File: src/rtl/ir_nec_pkg.sv
`default_nettype none
`timescale 1ns/1ps
// ============================================================================
// Module      : ir_nec_pkg
// Description : Shared types and timing windows for the NEC IR receiver.
//               Window limits are inclusive and expressed in width ticks.
// Revision    : 1.0 - initial release
// ============================================================================
package ir_nec_pkg;

    typedef enum logic [2:0] {
        IDLE       = 3'd0,
        LEAD_MARK  = 3'd1,
        LEAD_SPACE = 3'd2,
        BIT_MARK   = 3'd3,
        BIT_SPACE  = 3'd4,
        STOP_MARK  = 3'd5,
        RPT_STOP   = 3'd6
    } nec_state_t;

    localparam int NEC_BITS = 32;

    localparam logic [11:0] c_LEAD_MARK_MIN  = 12'd800;
    localparam logic [11:0] c_LEAD_MARK_MAX  = 12'd1000;
    localparam logic [11:0] c_LEAD_SPACE_MIN = 12'd400;
    localparam logic [11:0] c_LEAD_SPACE_MAX = 12'd500;
    localparam logic [11:0] c_RPT_SPACE_MIN  = 12'd190;
    localparam logic [11:0] c_RPT_SPACE_MAX  = 12'd260;
    localparam logic [11:0] c_BIT_MARK_MIN   = 12'd40;
    localparam logic [11:0] c_BIT_MARK_MAX   = 12'd75;
    localparam logic [11:0] c_ZERO_SPACE_MIN = 12'd40;
    localparam logic [11:0] c_ZERO_SPACE_MAX = 12'd75;
    localparam logic [11:0] c_ONE_SPACE_MIN  = 12'd140;
    localparam logic [11:0] c_ONE_SPACE_MAX  = 12'd190;

    function automatic logic in_win(input logic [11:0] w,
                                    input logic [11:0] lo,
                                    input logic [11:0] hi);
        return (w >= lo) && (w <= hi);
    endfunction

endpackage
`default_nettype wire

File: src/rtl/ir_nec_rx_if.sv
`default_nettype none
`timescale 1ns/1ps
// ============================================================================
// Module      : ir_nec_rx_if
// Description : Decoded-frame bus from the NEC receiver to game control.
//               addr/cmd : last valid frame; valid/rpt/err : 1-cycle strobes.
//               master = receiver side, slave = consumer side.
// Revision    : 1.0 - initial release
// ============================================================================
interface ir_nec_rx_if;
    logic [15:0] addr;
    logic [7:0]  cmd;
    logic        valid;
    logic        rpt;
    logic        err;

    modport master (output addr, cmd, valid, rpt, err);
    modport slave  (input  addr, cmd, valid, rpt, err);
endinterface
`default_nettype wire

File: src/rtl/ir_pulse_timer.sv
`default_nettype none
`timescale 1ns/1ps
// ============================================================================
// Module      : ir_pulse_timer
// Description : Line conditioning and width measurement for the IR input.
//               2-FF synchronizer, polarity normalisation (mark=1), edge
//               detect, free-running tick divider, saturating width counter.
//   clk, reset : system clock, synchronous active-high reset
//   ir_in      : raw demodulated IR line (asynchronous)
//   mark       : normalised line level, 1 = mark
//   mark_rise  : mark started (1 cycle)
//   mark_fall  : mark ended (1 cycle)
//   width      : ticks since the last edge, saturating at 4095
// Revision    : 1.0 - initial release
// ============================================================================
module ir_pulse_timer #(
    parameter int FCLK          = 50_000_000,
    parameter int TICK_HZ       = 100_000,
    parameter int IR_ACTIVE_LOW = 1
) (
    input  wire logic        clk,
    input  wire logic        reset,
    input  wire logic        ir_in,
    output logic             mark,
    output logic             mark_rise,
    output logic             mark_fall,
    output logic [11:0]      width
);

    localparam int          c_DIV      = FCLK / TICK_HZ;
    localparam int          c_DIV_W    = (c_DIV > 1) ? $clog2(c_DIV) : 1;
    localparam logic [c_DIV_W-1:0] c_DIV_LAST = c_DIV_W'(c_DIV - 1);
    // Raw line level while no mark is present.
    localparam logic        c_IDLE_LVL = (IR_ACTIVE_LOW != 0);

    logic [1:0]         r_sync;
    logic               r_mark_d;
    logic [c_DIV_W-1:0] r_div;
    logic [11:0]        r_width;
    logic               w_mark;
    logic               w_tick;
    logic               w_edge;

    assign w_mark    = r_sync[1] ^ c_IDLE_LVL;
    assign w_tick    = (r_div == c_DIV_LAST);
    assign w_edge    = w_mark ^ r_mark_d;

    assign mark      = w_mark;
    assign mark_rise = w_mark & ~r_mark_d;
    assign mark_fall = ~w_mark & r_mark_d;
    assign width     = r_width;

    always_ff @(posedge clk) begin
        if (reset) begin
            r_sync   <= {2{c_IDLE_LVL}};
            r_mark_d <= 1'b0;
            r_div    <= '0;
            r_width  <= '0;
        end else begin
            r_sync   <= {r_sync[0], ir_in};
            r_mark_d <= w_mark;
            r_div    <= w_tick ? '0 : r_div + c_DIV_W'(1);
            // A tick landing on the edge cycle belongs to the new phase, so a
            // phase of N tick periods always reads back as exactly N.
            if (w_edge) begin
                r_width <= {11'd0, w_tick};
            end else if (w_tick && (r_width != 12'hFFF)) begin
                r_width <= r_width + 12'd1;
            end
        end
    end

endmodule
`default_nettype wire

File: src/rtl/ir_nec_rx.sv
`default_nettype none
`timescale 1ns/1ps
// ============================================================================
// Module      : ir_nec_rx
// Description : NEC infrared receiver. Decodes leader, 32 LSB-first data bits,
//               stop mark and repeat codes from a demodulated IR line.
//   clk, reset : system clock, synchronous active-high reset
//   ir_in      : raw demodulated IR line (asynchronous)
//   nec        : addr/cmd of last valid frame, valid/rpt/err strobes
// Revision    : 1.0 - initial release
// ============================================================================
module ir_nec_rx
    import ir_nec_pkg::*;
#(
    parameter int FCLK          = 50_000_000,
    parameter int TICK_HZ       = 100_000,
    parameter int IR_ACTIVE_LOW = 1,
    parameter int EXT_ADDR      = 0
) (
    input  wire logic   clk,
    input  wire logic   reset,
    input  wire logic   ir_in,
    ir_nec_rx_if.master nec
);

    logic        w_mark, w_mark_rise, w_mark_fall;
    logic [11:0] w_width;

    ir_pulse_timer #(
        .FCLK          (FCLK),
        .TICK_HZ       (TICK_HZ),
        .IR_ACTIVE_LOW (IR_ACTIVE_LOW)
    ) u_timer (
        .clk       (clk),
        .reset     (reset),
        .ir_in     (ir_in),
        .mark      (w_mark),
        .mark_rise (w_mark_rise),
        .mark_fall (w_mark_fall),
        .width     (w_width)
    );

    nec_state_t  r_state, w_state_nxt;
    logic [31:0] r_shift, w_shift_nxt;
    logic [5:0]  r_bitcnt, w_bitcnt_nxt;
    logic        r_have_frame, w_have_nxt;
    logic [15:0] r_addr, w_addr_nxt;
    logic [7:0]  r_cmd, w_cmd_nxt;
    logic        r_valid, w_valid_nxt;
    logic        r_rpt, w_rpt_nxt;
    logic        r_err, w_err_nxt;

    logic        w_fail;
    logic        w_frame_ok;
    logic        w_zero, w_one, w_bit_mark_ok;
    logic [5:0]  w_bitcnt_inc;

    // Bytes: [7:0] addr, [15:8] addr inverse (or high addr), [23:16] cmd,
    // [31:24] cmd inverse.
    assign w_frame_ok    = (r_shift[31:24] == ~r_shift[23:16]) &&
                           ((EXT_ADDR != 0) || (r_shift[15:8] == ~r_shift[7:0]));
    assign w_zero        = in_win(w_width, c_ZERO_SPACE_MIN, c_ZERO_SPACE_MAX);
    assign w_one         = in_win(w_width, c_ONE_SPACE_MIN, c_ONE_SPACE_MAX);
    assign w_bit_mark_ok = in_win(w_width, c_BIT_MARK_MIN, c_BIT_MARK_MAX);
    assign w_bitcnt_inc  = r_bitcnt + 6'd1;

    // Edges take priority over timeouts; space-phase timeouts are only judged
    // while the line is actually at space.
    always_comb begin
        w_state_nxt  = r_state;
        w_shift_nxt  = r_shift;
        w_bitcnt_nxt = r_bitcnt;
        w_have_nxt   = r_have_frame;
        w_addr_nxt   = r_addr;
        w_cmd_nxt    = r_cmd;
        w_valid_nxt  = 1'b0;
        w_rpt_nxt    = 1'b0;
        w_err_nxt    = 1'b0;
        w_fail       = 1'b0;

        case (r_state)
            IDLE: begin
                if (w_mark_rise) w_state_nxt = LEAD_MARK;
            end
            LEAD_MARK: begin
                if (w_mark_fall) begin
                    if (in_win(w_width, c_LEAD_MARK_MIN, c_LEAD_MARK_MAX))
                        w_state_nxt = LEAD_SPACE;
                    else
                        w_fail = 1'b1;
                end else if (w_width > c_LEAD_MARK_MAX) begin
                    w_fail = 1'b1;
                end
            end
            LEAD_SPACE: begin
                if (w_mark_rise) begin
                    if (in_win(w_width, c_LEAD_SPACE_MIN, c_LEAD_SPACE_MAX)) begin
                        w_bitcnt_nxt = '0;
                        w_state_nxt  = BIT_MARK;
                    end else if (in_win(w_width, c_RPT_SPACE_MIN, c_RPT_SPACE_MAX)) begin
                        w_state_nxt  = RPT_STOP;
                    end else begin
                        w_fail = 1'b1;
                    end
                end else if (!w_mark && (w_width > c_LEAD_SPACE_MAX)) begin
                    w_fail = 1'b1;
                end
            end
            BIT_MARK: begin
                if (w_mark_fall) begin
                    if (w_bit_mark_ok) w_state_nxt = BIT_SPACE;
                    else               w_fail = 1'b1;
                end else if (w_width > c_BIT_MARK_MAX) begin
                    w_fail = 1'b1;
                end
            end
            BIT_SPACE: begin
                if (w_mark_rise) begin
                    if (w_zero || w_one) begin
                        w_shift_nxt  = {w_one, r_shift[31:1]};
                        w_bitcnt_nxt = w_bitcnt_inc;
                        w_state_nxt  = (w_bitcnt_inc == 6'(NEC_BITS)) ? STOP_MARK : BIT_MARK;
                    end else begin
                        w_fail = 1'b1;
                    end
                end else if (!w_mark && (w_width > c_ONE_SPACE_MAX)) begin
                    w_fail = 1'b1;
                end
            end
            STOP_MARK: begin
                if (w_mark_fall) begin
                    if (w_bit_mark_ok && w_frame_ok) begin
                        w_addr_nxt  = r_shift[15:0];
                        w_cmd_nxt   = r_shift[23:16];
                        w_valid_nxt = 1'b1;
                        w_have_nxt  = 1'b1;
                        w_state_nxt = IDLE;
                    end else begin
                        w_fail = 1'b1;
                    end
                end else if (w_width > c_BIT_MARK_MAX) begin
                    w_fail = 1'b1;
                end
            end
            RPT_STOP: begin
                if (w_mark_fall) begin
                    if (w_bit_mark_ok) begin
                        w_rpt_nxt   = r_have_frame;
                        w_state_nxt = IDLE;
                    end else begin
                        w_fail = 1'b1;
                    end
                end else if (w_width > c_BIT_MARK_MAX) begin
                    w_fail = 1'b1;
                end
            end
            default: w_state_nxt = IDLE;
        endcase

        // Any error forgets the last frame so a stray repeat cannot replay it.
        if (w_fail) begin
            w_err_nxt   = 1'b1;
            w_have_nxt  = 1'b0;
            w_state_nxt = IDLE;
        end
    end

    always_ff @(posedge clk) begin
        if (reset) begin
            r_state      <= IDLE;
            r_shift      <= '0;
            r_bitcnt     <= '0;
            r_have_frame <= 1'b0;
            r_addr       <= '0;
            r_cmd        <= '0;
            r_valid      <= 1'b0;
            r_rpt        <= 1'b0;
            r_err        <= 1'b0;
        end else begin
            r_state      <= w_state_nxt;
            r_shift      <= w_shift_nxt;
            r_bitcnt     <= w_bitcnt_nxt;
            r_have_frame <= w_have_nxt;
            r_addr       <= w_addr_nxt;
            r_cmd        <= w_cmd_nxt;
            r_valid      <= w_valid_nxt;
            r_rpt        <= w_rpt_nxt;
            r_err        <= w_err_nxt;
        end
    end

    assign nec.addr  = r_addr;
    assign nec.cmd   = r_cmd;
    assign nec.valid = r_valid;
    assign nec.rpt   = r_rpt;
    assign nec.err   = r_err;

endmodule
`default_nettype wire

File: src/flat_wrapper.sv
// flat-port wrapper written by rule: the top's interface ports become plain ports
module ir_nec_rx_flat import ir_nec_pkg::*;
#(
    parameter int FCLK          = 50_000_000,
    parameter int TICK_HZ       = 100_000,
    parameter int IR_ACTIVE_LOW = 1,
    parameter int EXT_ADDR      = 0
)
  (clk, reset, ir_in, nec_addr, nec_cmd, nec_valid, nec_rpt, nec_err);
  ir_nec_rx_if nec_i ();
  input  wire logic clk;
  input  wire logic reset;
  input  wire logic ir_in;
  output wire logic [$bits(nec_i.addr)-1:0] nec_addr;
  output wire logic [$bits(nec_i.cmd)-1:0] nec_cmd;
  output wire logic [$bits(nec_i.valid)-1:0] nec_valid;
  output wire logic [$bits(nec_i.rpt)-1:0] nec_rpt;
  output wire logic [$bits(nec_i.err)-1:0] nec_err;
  assign nec_addr = nec_i.addr;
  assign nec_cmd = nec_i.cmd;
  assign nec_valid = nec_i.valid;
  assign nec_rpt = nec_i.rpt;
  assign nec_err = nec_i.err;
  ir_nec_rx #(.FCLK(FCLK), .TICK_HZ(TICK_HZ), .IR_ACTIVE_LOW(IR_ACTIVE_LOW), .EXT_ADDR(EXT_ADDR)) u_core (.clk(clk), .reset(reset), .ir_in(ir_in), .nec(nec_i));
endmodule
File: config.mk
export PLATFORM = ihp-sg13g2
export DESIGN_NAME = ir_nec_rx_flat
export DESIGN_NICKNAME = d
export VERILOG_FILES = /design/src/rtl/ir_nec_pkg.sv /design/src/rtl/ir_nec_rx_if.sv /design/src/rtl/ir_pulse_timer.sv /design/src/rtl/ir_nec_rx.sv /design/src/flat_wrapper.sv
export SDC_FILE = /design/constraint.sdc
export NUM_CORES = 1
export LEC_CHECK = 0
export BUFFER_PORTS_ARGS = -buffer_cell sg13g2_buf_2
export CAP_MARGIN = 20
export CORE_UTILIZATION = 50
export CTS_CLUSTER_SIZE = 7
export DETAILED_ROUTE_END_ITERATION = 16
export GPL_ROUTABILITY_DRIVEN = 0
export PLACE_DENSITY = 0.67
export SYNTH_ARGS = -nofsm -noshare
export SYNTH_HDL_FRONTEND = slang
export SYNTH_SLANG_ARGS = --single-unit
File: constraint.sdc
create_clock -name clk -period 1.96 [get_ports clk]
set_input_delay 0.196 -clock clk [delete_from_list [all_inputs] [get_ports clk]]
set_output_delay 0.196 -clock clk [all_outputs]
set_load 0.02 [all_outputs]
==> results.txt, run 1 <==
- For this design the ratio of total power to cell area is 373 mW/mm2.
- Across the routed clock network, the largest skew measured is 0.00465 ns.
* Die area: 0.0284 mm2
- After synthesis the cells add up to 0.00893 mm2.
- The worst path uses 87.5% of the clock period.
* DP Area: 0.00960 mm2
- Highest-count cells in the layout ignoring fill and taps: 134 x sg13g2_nand2_1, 93 x sg13g2_dfrbpq_1, 93 x sg13g2_tiehi
- Combined global-route utilization of all metal layers: 7.03%
* Min-delay worst type: flip-flop to flip-flop
- The cell sitting at the root of the clock tree is a sg13g2_buf_4.
- The H-tree was split into 4 levels.
* Pre-CTS worst setup slack: 0.246 ns
* Total chip power: 3.74 mW
- Number of buffer cells added on primary ports: 29
* WL Metal3: 6.36 mm
* Detail Route Metal4 WL: 242 um
- Final hold violations: 0
* Remaining antenna violation count: 0
- Status: finished, violations left
- Setup repair after global routing missed its margin: false
- Vertical die dimension: 169 um
* Worst slew margin: 84.7%
* Max-fanout violation count: 1
* Part of the Yosys area used for sequential elements: 51.0%
* Data required time of the worst path: 2.17 ns
- Clock Pin Slew Worst Setup and Hold Paths: 0.04 ns
- For this run, the number of Yosys warnings is 1.
- Effective utilization at floorplan: 52.3%
- Most common library cell in the layout ignoring fill and taps: sg13g2_nand2_1
- For the worst-skew pair, the clock arrives at the later sink with an insertion delay of 0.34 ns.
- After detailed routing, the number of remaining DRC violations is 0.
- The number of global-route vias before repair is 4,000.
- With fillers left out, the area of the finished cells amounts to 0.0100 mm2.
- Ratio of cells with drive above 1 in the final layout: 8.26%
- Summed over all layers, the routed wires come to 13.8 mm.
- For the pin with the worst max-slew slack, the measured transition is 0.385 ns.
- Across all setup checks in the final design, the least slack found is 0.244 ns.
- Compound-Gate Fraction of Synth Area: 10.8%
* CTS tree: built
* Total number of placement rows: 34
* Endpoint kind of the worst setup timing path: flip-flop
- Summing all flip-flop and latch instances after layout gives 0.00456 mm2.
- P&R area growth vs syn: 12.3%
- Clock sinks: 93
- The count of cells in the finished layout, fillers not included, comes to 690.
- Fraction of post-synthesis cell area in the top cell type by area: 51.0%
* Synth area leader: sg13g2_dfrbpq_1
- By area, the combinational part of the netlist is dominated by simple AND/OR/NAND/NOR gates.
* Violations in the final reports: fanout limit
* I/O Pins: 30
- Total overflow reported by the global router: 0
* Number of flip-flops and latches in the synthesized netlist: 93
- Hold is met by 0.278 ns.
- Starting DRC count in detailed routing: 184
* Setup TNS: 0 ns
- Of all nets on the critical path, the largest fanout is 8.
- Nets: 692
* Antenna Diode Count: 0
- Maximum number of pins on one net before global-route repair: 17
- The number of max-slew violations in the final report is 0.
- Leading post-synthesis cells by cell area: sg13g2_dfrbpq_1 51%, sg13g2_nand2_1 11%, sg13g2_a21oi_1 7.4%, sg13g2_xnor2_1 4.5%, sg13g2_nor2_1 3.5%
* Post-synthesis average cell area: 16.3 um2
* Post-synthesis share of cell area spent on xor and xnor gates: 5.85%
- Cells after Synth: 548
- After detailed routing, the average wire length per cell comes to 20.1 um.
* First-pass GRT wire length: 23.6 mm
- For this run, the top clock speed supported by timing is 583 MHz.
* Final HPWL from detailed placement: 10.6 mm
* Floorplan Core Area: 0.0171 mm2
- Before antenna repair, the detailed router went through 4 iterations.
* Post-layout utilization of the core: 58.7%
- Via count of the routed design: 3,864
- STA classifies the critical path startpoint as a flip-flop.
- Worst EP arrival: 1.93 ns
- Filler Cell Count: 932
* Final period demand of the worst path: 1.72 ns
- TritonCTS created 17 clock buffers.
- Dividing the detail-routed via count by the number of cells gives 5.60.
* Routed length on Metal2: 7.22 mm
- No sink is reached through more buffers than the 2 on the longest clock path.
- VDD IR max: 4.77 mV
- After synthesis, the netlist uses 35 different library cells.
* Initial antenna violation count: 0
- Across the run, the number of max-cap violations was 0.
- CP Class: flip-flop to flip-flop
* Most used DFF post-synth: sg13g2_dfrbpq_1
- Simple-gate share of the synthesized area: 25.3%
* Multi-input gate area: 0.00378 mm2
- In this run the horizontal extent of the chip is 169 um.
- Number of cells after detailed placement: 668
* Final setup viols: 0
- Of the post-synthesis cell area, the part taken by muxes is 0.406%.
* Tapcells: 0
- Slack of the worst reg-to-reg path: 0.24 ns
- In this run the static leakage power is 477 nW.
worst paths after layout:
path	start	end	cells after the start
setup / recovery	u_core.r_shift[4]$_SDFFE_PP0P_	u_core.nec.addr[6]$_SDFFE_PP0P_	8
hold / removal	u_core.u_timer.r_div[0]$_SDFF_PP0_	u_core.u_timer.r_div[0]$_SDFF_PP0_	1
setup reg to reg	u_core.r_shift[4]$_SDFFE_PP0P_	u_core.nec.addr[6]$_SDFFE_PP0P_	8
hold reg to reg	u_core.u_timer.r_div[0]$_SDFF_PP0_	u_core.u_timer.r_div[0]$_SDFF_PP0_	1
where the power goes:
group          internal (mW)  total, mW  switching (mW)
clock                  0.621       1.10           0.476
combinational         0.0188     0.0697          0.0509
sequential              2.57       2.58         0.00559
total                   3.21       3.74           0.532
critical path, stage by stage, from the launching register on:
cell and delay (ns):
sg13g2_dfrbpq_1 0.22, sg13g2_xnor2_1 0.14, sg13g2_nor4_1 0.23, sg13g2_nand4_1 0.25, sg13g2_nor3_2 0.18, sg13g2_and2_1 0.20, sg13g2_buf_1 0.19, sg13g2_nand2_1 0.10
sg13g2_a21oi_1 0.08
repair_timing:
item / 4_1_cts / 5_1_grt
endpoints found under the hold margin: 0 / 2
setup buffers: 0 / 0
hold buffers: 0 / 2
gates resized for setup: 0 / 0
area by class of cell:
class                   instances  area share, %
flip-flops and latches         93           45.4
multi-input cells             407           37.7
tie cells                      93           6.72
repair buffers                 69           5.71
clock buffers                  17           3.90
inverters                       8          0.452
clock inverters                 3          0.163
sequential cells by signal, summed over array words and instances, names as in the netlist:
signal                   flops
u_core.r_shift              32
u_core.nec.addr             16
u_core.u_timer.width        12
u_core.u_timer.r_div         9
u_core.nec.cmd               8
u_core.r_bitcnt              6
u_core.r_state               3
u_core.u_timer.r_sync        2
u_core.nec.err               1
u_core.nec.rpt               1
u_core.nec.valid             1
u_core.r_have_frame          1
u_core.u_timer.r_mark_d      1
synth_stat cells (4+ instances only):
cell and n:
sg13g2_a21o_1 4, sg13g2_a21oi_1 73, sg13g2_and2_1 16, sg13g2_buf_1 15
sg13g2_buf_2 6, sg13g2_buf_4 7, sg13g2_buf_8 10, sg13g2_dfrbpq_1 93
sg13g2_inv_1 7, sg13g2_nand2_1 134, sg13g2_nand2_2 4, sg13g2_nand2b_1 6
sg13g2_nand3_1 7, sg13g2_nand3b_1 6, sg13g2_nand4_1 10, sg13g2_nor2_1 43
sg13g2_nor2b_1 6, sg13g2_nor3_1 8, sg13g2_nor4_1 10, sg13g2_o21ai_1 19
sg13g2_xnor2_1 28, sg13g2_xor2_1 8
layer usage:
layer   up-vias  part of all wire [%]  global-route usage (%)
Metal5        -                 0.051                       0
Metal4        2                   1.7                       0
Metal3       68                    46                    11.5
Metal2     1705                    52                    17.3
Metal1     2089                     -                       -
logic make-up (layout without fill, tap and decap cells):
group	after synthesis	after routing
buffers and inverters	47	97
flip-flops	93	93
XOR/XNOR	36	36
multiplexers	2	2
other	1	93
AND/OR/NAND/NOR	267	267
AO/OA/AOI/OAI	102	102
Power figures use the tool's default switching activity.
==> run 2, diff against run 1 <==
Settings changed: ABC_CLOCK_PERIOD_IN_PS from default to 1960, CTS_BUF_LIST from default to sg13g2_buf_8, SETUP_SLACK_MARGIN from default to 0.4.
==> run 2 against run 1 <==
Net effect: the run still ends with fanout limit unresolved; first-iteration DRC count unchanged; highest routed layer unchanged; critical endpoint is now u_core.r_state[0]$_SDFFE_PP0P_; critical path type unchanged; global-route usage increased by 0.077 points; flip-flop and latch count unchanged.
==> results.txt, run 2 (synthesis results as in run 1) <==
- The leading cell type in the layout, fill and taps excluded is sg13g2_nand2_1 (unchanged).
- The hold path depth came to 2 (was 1).
- CTS Hold Bufs: 0 (unchanged)
- Clock sinks: 93 (unchanged)
- The global-route usage over all layers came to 7.11% (was 7.03%).
- The global-route wire length before repair came to 23.9 mm (was 23.6 mm).
- The largest fanout of any net on the critical path is 4 (was 8).
- Total overflow reported by the global router: 0 (unchanged)
* Clk_skew: 0.00866 ns (was 0.00465 ns)
* P per Cell Area: 356 mW/mm2 (was 373 mW/mm2)
- Floorplan Core Area: 0.0171 mm2 (unchanged)
- The fraction of final layout cells sized beyond drive strength 1 came to 15.7% (was 8.26%).
- The count of input and output buffers is 29 (unchanged).
- The critical path capture point type is a flip-flop (unchanged).
* VDD IR max: 4.67 mV (was 4.77 mV)
- Floorplan die width: 169 um (unchanged)
- Register name with the most flops: u_core.r_shift (unchanged)
- The largest net degree at the start of global routing was 17 (unchanged).
- The final total power was 3.76 mW (was 3.74 mW).
* Final period demand of the worst path: 1.59 ns (was 1.72 ns)
- Violations in the final reports: fanout limit (unchanged).
- Clock latency on the worst-skew pair: 0.23 ns (was 0.34 ns)
- The start point of the worst min-delay path is reset (was u_core.u_timer.r_div[0]$_SDFF_PP0_).
- Final setup viols: 0 (unchanged)
* Min-delay worst type: input pin to flip-flop (was flip-flop to flip-flop)
- The endpoint of the lowest-slack register-to-register path was u_core.r_state[0]$_SDFFE_PP0P_ (was u_core.nec.addr[6]$_SDFFE_PP0P_).
- The layout overhead on the synthesized area came to 18.3% (was 12.3%).
- Cell chosen for the clock root: sg13g2_buf_8 (was sg13g2_buf_4)
* Final routed wire length divided by cell count: 19.9 um (was 20.1 um)
- DRC errors left: 0 (unchanged)
* Slew of the pin with the lowest slew margin: 0.252 ns (was 0.385 ns)
- The total count of hold-check failures in the final report came to 0 (unchanged).
- The non-filler instance count after layout came to 728 (was 690).
- Vias in the first global route: 4,048 (was 4,000)
- The cell class contributing the biggest share of worst-path delay is simple AND/OR/NAND/NOR gates (unchanged).
- Total number of placement rows: 34 (unchanged)
- The final wirelength is 14.5 mm (was 13.8 mm).
* Startpoint of the most critical register-to-register path: u_core.r_shift[2]$_SDFFE_PP0P_ (was u_core.r_shift[4]$_SDFFE_PP0P_)
- The number of max-fanout violations in the final report is 1 (unchanged).
- The highest clock rate came to 628 MHz (was 583 MHz).
- Initial antenna violation count: 0 (unchanged)
- Highest-count cells in the layout ignoring fill and taps: 133 x sg13g2_nand2_1, 93 x sg13g2_tiehi, 75 x sg13g2_dfrbpq_1 (was 134 x sg13g2_nand2_1, 93 x sg13g2_dfrbpq_1, 93 x sg13g2_tiehi).
- Setup TNS: 0 ns (unchanged)
- The number of max-slew violations in the final report came to 0 (unchanged).
* CP Class: flip-flop to flip-flop (unchanged)
- Data required time of the worst path: 2.07 ns (was 2.17 ns)
- Number of cells after detailed placement: 668 (unchanged)
- Via density: 5.45 (was 5.60)
- The flip-flop count of the largest register, all copies and words added is 32 (unchanged).
* CTS tree: built (unchanged)
* DRT Pass-1 Iters: 4 (unchanged)
- List of cells traversed by the critical path: xnor2_1 -> nor4_1 -> nand4_1 -> buf_2 -> buf_2 -> or3_1 -> a221oi_1 -> mux2_1 -> and2_1 (was xnor2_1 -> nor4_1 -> nand4_1 -> nor3_2 -> and2_1 -> buf_1 -> nand2_1 -> a21oi_1)
* Worst path most repeated cell: sg13g2_buf_2
- Worst EP arrival: 1.71 ns (was 1.93 ns)
* Crit path setup slack, layout: 0.367 ns (was 0.244 ns)
* Period utilisation layout: 81.3% (was 87.5%)
- The layout net count was 730 (was 692).
- Leakage: 451 nW (was 477 nW)
* Antenna Diode Count: 0 (unchanged)
- Worst R2R Path Depth: 9 (was 8)
- The via count of the routed design came to 3,970 (was 3,864).
- I/O Pins: 30 (unchanged)
* Final HPWL from detailed placement: 10.6 mm (unchanged)
- The cell at the slowest stage of the critical path is sg13g2_dfrbpq_1 (was sg13g2_nand4_1).
* Clk buf depth: 2 (unchanged)
- Clock buffers created by TritonCTS: 17 (unchanged)
- The depth of the CTS H-tree came to 4 (unchanged).
- Tapcells: 0 (unchanged)
- The vertical die dimension was 169 um (unchanged).
- Setup repair after global routing missed its margin: true (was false).
- Slack of the worst reg-to-reg path: 0.37 ns (was 0.24 ns)
- Delay contributed by the slowest stage of the critical path: 0.21 ns (was 0.25 ns)
- The number of buffers and inverters on the critical path came to 2 (was 1).
* Startpoint type of the worst setup path: flip-flop (unchanged)
- Remaining antenna violation count: 0 (unchanged)
* End of the worst hold path: u_core.r_bitcnt[3]$_SDFFE_PP0P_ (was u_core.u_timer.r_div[0]$_SDFF_PP0_)
* Die area: 0.0284 mm2 (unchanged)
* Worst slew margin: 90.0% (was 84.7%)
* Status: finished, violations left (unchanged)
- The first-iteration detailed-routing DRC count came to 184 (unchanged).
* Pre-CTS worst setup slack: 0.246 ns (unchanged)
* Effective utilization at floorplan: 52.3% (unchanged)
* Number of maximum-capacitance violations: 0 (unchanged)
- Clock Pin Slew Worst Setup and Hold Paths: 0.03 ns (was 0.04 ns)
- Filler Cell Count: 903 (was 932)
run 2: area by class of cell:
type	instances	area [um2]	area share [%]
tie cells	93	675	6.39
clock inverters	3	16.3	0.154
inverters	8	45.4	0.429
multi-input cells	407	3870	36.6
repair buffers	107	976	9.23
clock buffers	17	401	3.79
flip-flops and latches	93	4590	43.4
run 2: per-stage QoR:
stage | utilization (%) | instance area (um2) | hold WS, ns
3_5_place_dp | 56.2 | 9600 | 0.272
2_1_floorplan | - | 9600 | 0.256
4_1_cts | 59.3 | 10100 | 0.113
3_3_place_gp | 56.2 | 9600 | 0.266
6_report | 61.9 | 10600 | 0.124
5_1_grt | 61.9 | 10600 | 0.118
run 2: metal layers:
metal   up-vias  part of all wire (%)  wire length [um]  track usage, %
Metal4        3                   2.8               400          0.0640
Metal5        -                  0.19                27               0
Metal3       88                    44              6410            11.5
Metal2     1716                    53              7630            17.5
Metal1     2163                     -                 -               -
run 2: power breakdown:
group / switching (mW) / internal, mW
registers: 0.00544 / 2.57
logic: 0.0507 / 0.0169
clock network: 0.475 / 0.636
total: 0.531 / 3.23
run 2: repair_timing:
| action | CTS | global route |
|---|---|---|
| setup buffers | 9 | 31 |
| pin swaps | 7 | 23 |
| setup endpoints to repair | 56 | 72 |
| resized for setup | 12 | 48 |
run 2: worst reg2reg max path: stages, from the launching register on:
cell,delay (ns)
sg13g2_dfrbpq_1,0.21
sg13g2_xnor2_1,0.13
sg13g2_nor4_1,0.18
sg13g2_nand4_1,0.15
sg13g2_buf_2,0.12
sg13g2_buf_2,0.08
sg13g2_or3_1,0.13
sg13g2_a221oi_1,0.20
sg13g2_mux2_1,0.21
sg13g2_and2_1,0.07
run 2: how the worst max path moves through the flow:
stage | start | end | slack [ns] | cells past startpoint
2_1_floorplan | u_core.u_timer.width[8]$_SDFFE_PP0P_ | u_core.r_state[0]$_SDFFE_PP0P_ | 0.48 | 9
3_3_place_gp | u_core.r_shift[4]$_SDFFE_PP0P_ | u_core.nec.cmd[2]$_SDFFE_PP0P_ | 0.25 | 8
3_5_place_dp | u_core.r_shift[4]$_SDFFE_PP0P_ | u_core.nec.cmd[1]$_SDFFE_PP0P_ | 0.25 | 8
4_1_cts | u_core.u_timer.width[11]$_SDFFE_PP0P_ | u_core.r_shift[11]$_SDFFE_PP0P_ | 0.41 | 9
5_1_grt | u_core.r_shift[2]$_SDFFE_PP0P_ | u_core.r_state[0]$_SDFFE_PP0P_ | 0.32 | 9
6_report | u_core.r_shift[2]$_SDFFE_PP0P_ | u_core.r_state[0]$_SDFFE_PP0P_ | 0.37 | 9
==> run 3, diff against run 2 <==
Settings changed: ABC_CLOCK_PERIOD_IN_PS 1960 to 1700.
Clock period 1.96 ns to 1.7 ns, I/O delays scaled along.
==> run 3 against run 2 <==
Net effect: the flow still finishes with violations (fanout limit); register-to-register slack got worse by 0.19 ns; first-iteration DRC count rose by 66%; via count is 7.9% higher; count of clock-buffer cells in the layout is the same; worst hold slack got worse by 0.022 ns; combinational power increased by 28%; setup slack lost 0.19 ns; final area up 11%; non-clock buffer count increased by 29; clock skew grew 0.0013 ns; critical endpoint unchanged.
==> results.txt, run 3 (synthesis results as in run 1) <==
- Status: finished, violations left (unchanged).
- Violations in the final reports: fanout limit (unchanged)
- The floorplan core area is 0.0171 mm2 (unchanged).
- The die span in x was 169 um (unchanged).
* Worst path bufs/invs: 1 (was 2)
- The highest clock rate is 658 MHz (was 628 MHz).
- The headroom to the max-slew limit was 90.0% (about the same).
- Initial antenna violation count: 0 (unchanged)
- The global-route usage over all layers is 7.88% (was 7.11%).
- I/O Pins: 30 (unchanged)
- Nets: 759 (was 730)
* Vertical die dimension: 169 um (unchanged)
- The final total negative setup slack came to 0 ns (unchanged).
- Clk_skew: 0.0100 ns (was 0.00866 ns)
- VDD IR max: 12.6 mV (was 4.67 mV)
- The non-filler instance count after layout was 768 (was 728).
* Critical path launch point: u_core.u_timer.width[5]$_SDFFE_PP0P_ (was u_core.r_shift[2]$_SDFFE_PP0P_)
* Clock Pin Slew Worst Setup and Hold Paths: 0.04 ns (was 0.03 ns)
* Total overflow reported by the global router: 0 (unchanged)
- The total count of hold-check failures in the final report is 0 (unchanged).
- Post-layout utilization of the core: 68.4% (was 61.9%)
* Via density: 5.58 (was 5.45)
* Most common library cell in the layout ignoring fill and taps: sg13g2_tiehi (was sg13g2_nand2_1)
- The slew at the pin with the worst max-slew slack is 0.250 ns (was 0.252 ns).
* P&R area growth vs syn: 30.8% (was 18.3%)
- CTS tree: built (unchanged)
* Routed length on Metal2: 8.71 mm (was 7.63 mm)
* Cell family with the largest share of critical-path delay: compound AO/OA/AOI/OAI gates (was simple AND/OR/NAND/NOR gates)
* Cell chosen for the clock root: sg13g2_buf_8 (unchanged)
* CTS Hold Bufs: 0 (unchanged)
- List of cells traversed by the critical path: nor2_1 -> nand3_1 -> a21o_2 -> buf_1 -> a21o_1 -> a221oi_1 -> mux2_1 -> and2_1 (was xnor2_1 -> nor4_1 -> nand4_1 -> buf_2 -> buf_2 -> or3_1 -> a221oi_1 -> mux2_1 -> and2_1).
- The total half-perimeter wirelength after legalization and detailed placement came to 11.2 mm (was 10.6 mm).
* First-pass GRT wire length: 26.1 mm (was 23.9 mm)
- Total chip power: 4.40 mW (was 3.76 mW)
- P per Cell Area: 377 mW/mm2 (was 356 mW/mm2)
* Antenna Diode Count: 0 (unchanged)
- The number of buffers created by CTS was 17 (unchanged).
- The cell row count came to 34 (unchanged).
* Maximum number of pins on one net before global-route repair: 17 (unchanged)
- The flip-flop count of the largest register, all copies and words added came to 32 (unchanged).
- The via count of the routed design was 4,282 (was 3,970).
- The depth of the CTS H-tree came to 4 (unchanged).
- Max-fanout violation count: 1 (unchanged)
* Tapcells: 0 (unchanged)
- Worst EP arrival: 1.64 ns (was 1.71 ns)
- Setup repair after global routing missed its margin: true (unchanged).
- DRT Pass-1 Iters: 4 (unchanged)
- Clock latency on the worst-skew pair: 0.23 ns (about the same)
- The die area is 0.0284 mm2 (unchanged).
- The cell at the slowest stage of the critical path was sg13g2_a221oi_1 (was sg13g2_dfrbpq_1).
* DRC errors left: 0 (unchanged)
* Starting DRC count in detailed routing: 305 (was 184)
* Final setup viols: 0 (unchanged)
- The average wire per cell in the routed design was 21.9 um (was 19.9 um).
* Overall routed net length: 16.8 mm (was 14.5 mm)
- The nature of the critical path startpoint is a flip-flop (unchanged).
- The critical path capture point type is a flip-flop (unchanged).
- The required arrival time at the worst endpoint is 1.82 ns (was 2.07 ns).
- Delay contributed by the slowest stage of the critical path: 0.22 ns (was 0.21 ns)
- Startpoint of the lowest-slack hold path: reset (unchanged)
- Remaining antenna violation count: 0 (unchanged)
- Final period demand of the worst path: 1.52 ns (was 1.59 ns)
* Highest-count cells in the layout ignoring fill and taps: 93 x sg13g2_tiehi, 78 x sg13g2_buf_1, 76 x sg13g2_nand2_1 (was 133 x sg13g2_nand2_1, 93 x sg13g2_tiehi, 75 x sg13g2_dfrbpq_1)
- Count of pins over their slew limit: 0 (unchanged)
- Startpoint of the most critical register-to-register path: u_core.u_timer.width[5]$_SDFFE_PP0P_ (was u_core.r_shift[2]$_SDFFE_PP0P_)
- Effective utilization at floorplan: 52.3% (unchanged)
- Number of buffer cells added on primary ports: 29 (unchanged)
- The class of the most critical setup path was flip-flop to flip-flop (unchanged).
- Number of cells after detailed placement: 683 (was 668)
- Period utilisation layout: 89.4% (was 81.3%)
- Min-delay worst type: input pin to flip-flop (unchanged)
- The clock sink count came to 93 (unchanged).
- The Metal3 wire length came to 7.20 mm (was 6.41 mm).
- Register name with the most flops: u_core.r_shift (unchanged)
* Detail Route Metal4 WL: 802 um (was 400 um)
* Leakage: 406 nW (was 451 nW)
- Vias in the first global route: 4,322 (was 4,048)
- Number of maximum-capacitance violations: 0 (unchanged)
- The maximum root-to-sink buffer count is 2 (unchanged).
- Ratio of cells with drive above 1 in the final layout: 31.3% (was 15.7%)
* Critical-path maximum fanout: 7 (was 4)
-- run 3: cell count changes in the layout (fill, tap and decap cells not counted), moves of 5 or more --
cell / delta
sg13g2_dfrbpq_2: +14
sg13g2_buf_16: +7
sg13g2_dfrbpq_1: -14
sg13g2_nand2_2: +57
sg13g2_inv_1: +11
sg13g2_buf_2: -5
sg13g2_a21oi_1: -52
sg13g2_buf_8: +7
sg13g2_a21oi_2: +52
sg13g2_nand2_1: -57
sg13g2_buf_4: -7
sg13g2_buf_1: +27
-- run 3: cell type report --
class | count | area [um2]
Sequential cell | 93 | 4610
Clock buffer | 17 | 401
Multi-Input combinational cell | 407 | 4370
Tie cell | 93 | 675
Fill cell | 830 | 5400
Timing Repair Buffer | 136 | 1510
Clock inverter | 14 | 76.2
Inverter | 8 | 45.4
-- run 3: stage by stage --
stage / instance area (um2) / hold slack [ns] / setup slack (ns)
CTS: 11000 / 0.0957 / 0.225
finish: 11700 / 0.102 / 0.181
global placement: 9820 / 0.268 / 0.0407
floorplan: 9720 / 0.256 / 0.316
global route: 11700 / 0.0854 / 0.103
detailed placement: 9820 / 0.269 / 0.0211
-- run 3: path summary, 6_finish.rpt --
kind,slack (ns),to,cells past startpoint
setup / recovery,0.18,u_core.r_state[0]$_SDFFE_PP0P_,8
hold / removal,0.10,u_core.u_timer.r_mark_d$_SDFF_PP0_,2
setup reg to reg,0.18,u_core.r_state[0]$_SDFFE_PP0P_,8
hold reg to reg,0.27,u_core.u_timer.r_div[0]$_SDFF_PP0_,1
-- run 3: repair_timing --
action	in CTS	in global routing
endpoints found under the setup margin	79	80
setup buffers	42	12
pin swaps	37	38
resized for setup	77	105
-- run 3: where the power goes --
| part | total [mW] | internal (mW) | switching [mW] |
|---|---|---|---|
| clock network | 1.34 | 0.754 | 0.588 |
| registers | 2.98 | 2.97 | 0.00636 |
| logic | 0.0868 | 0.0203 | 0.0664 |
| total | 4.40 | 3.74 | 0.661 |
-- run 3: routing by layer --
metal | up-vias | track usage [%] | part of all wire [%]
Metal5 | - | 0 | 0.41
Metal4 | 4 | 0.256 | 4.8
Metal3 | 152 | 12.4 | 43
Metal2 | 1891 | 19.7 | 52
Metal1 | 2235 | - | -
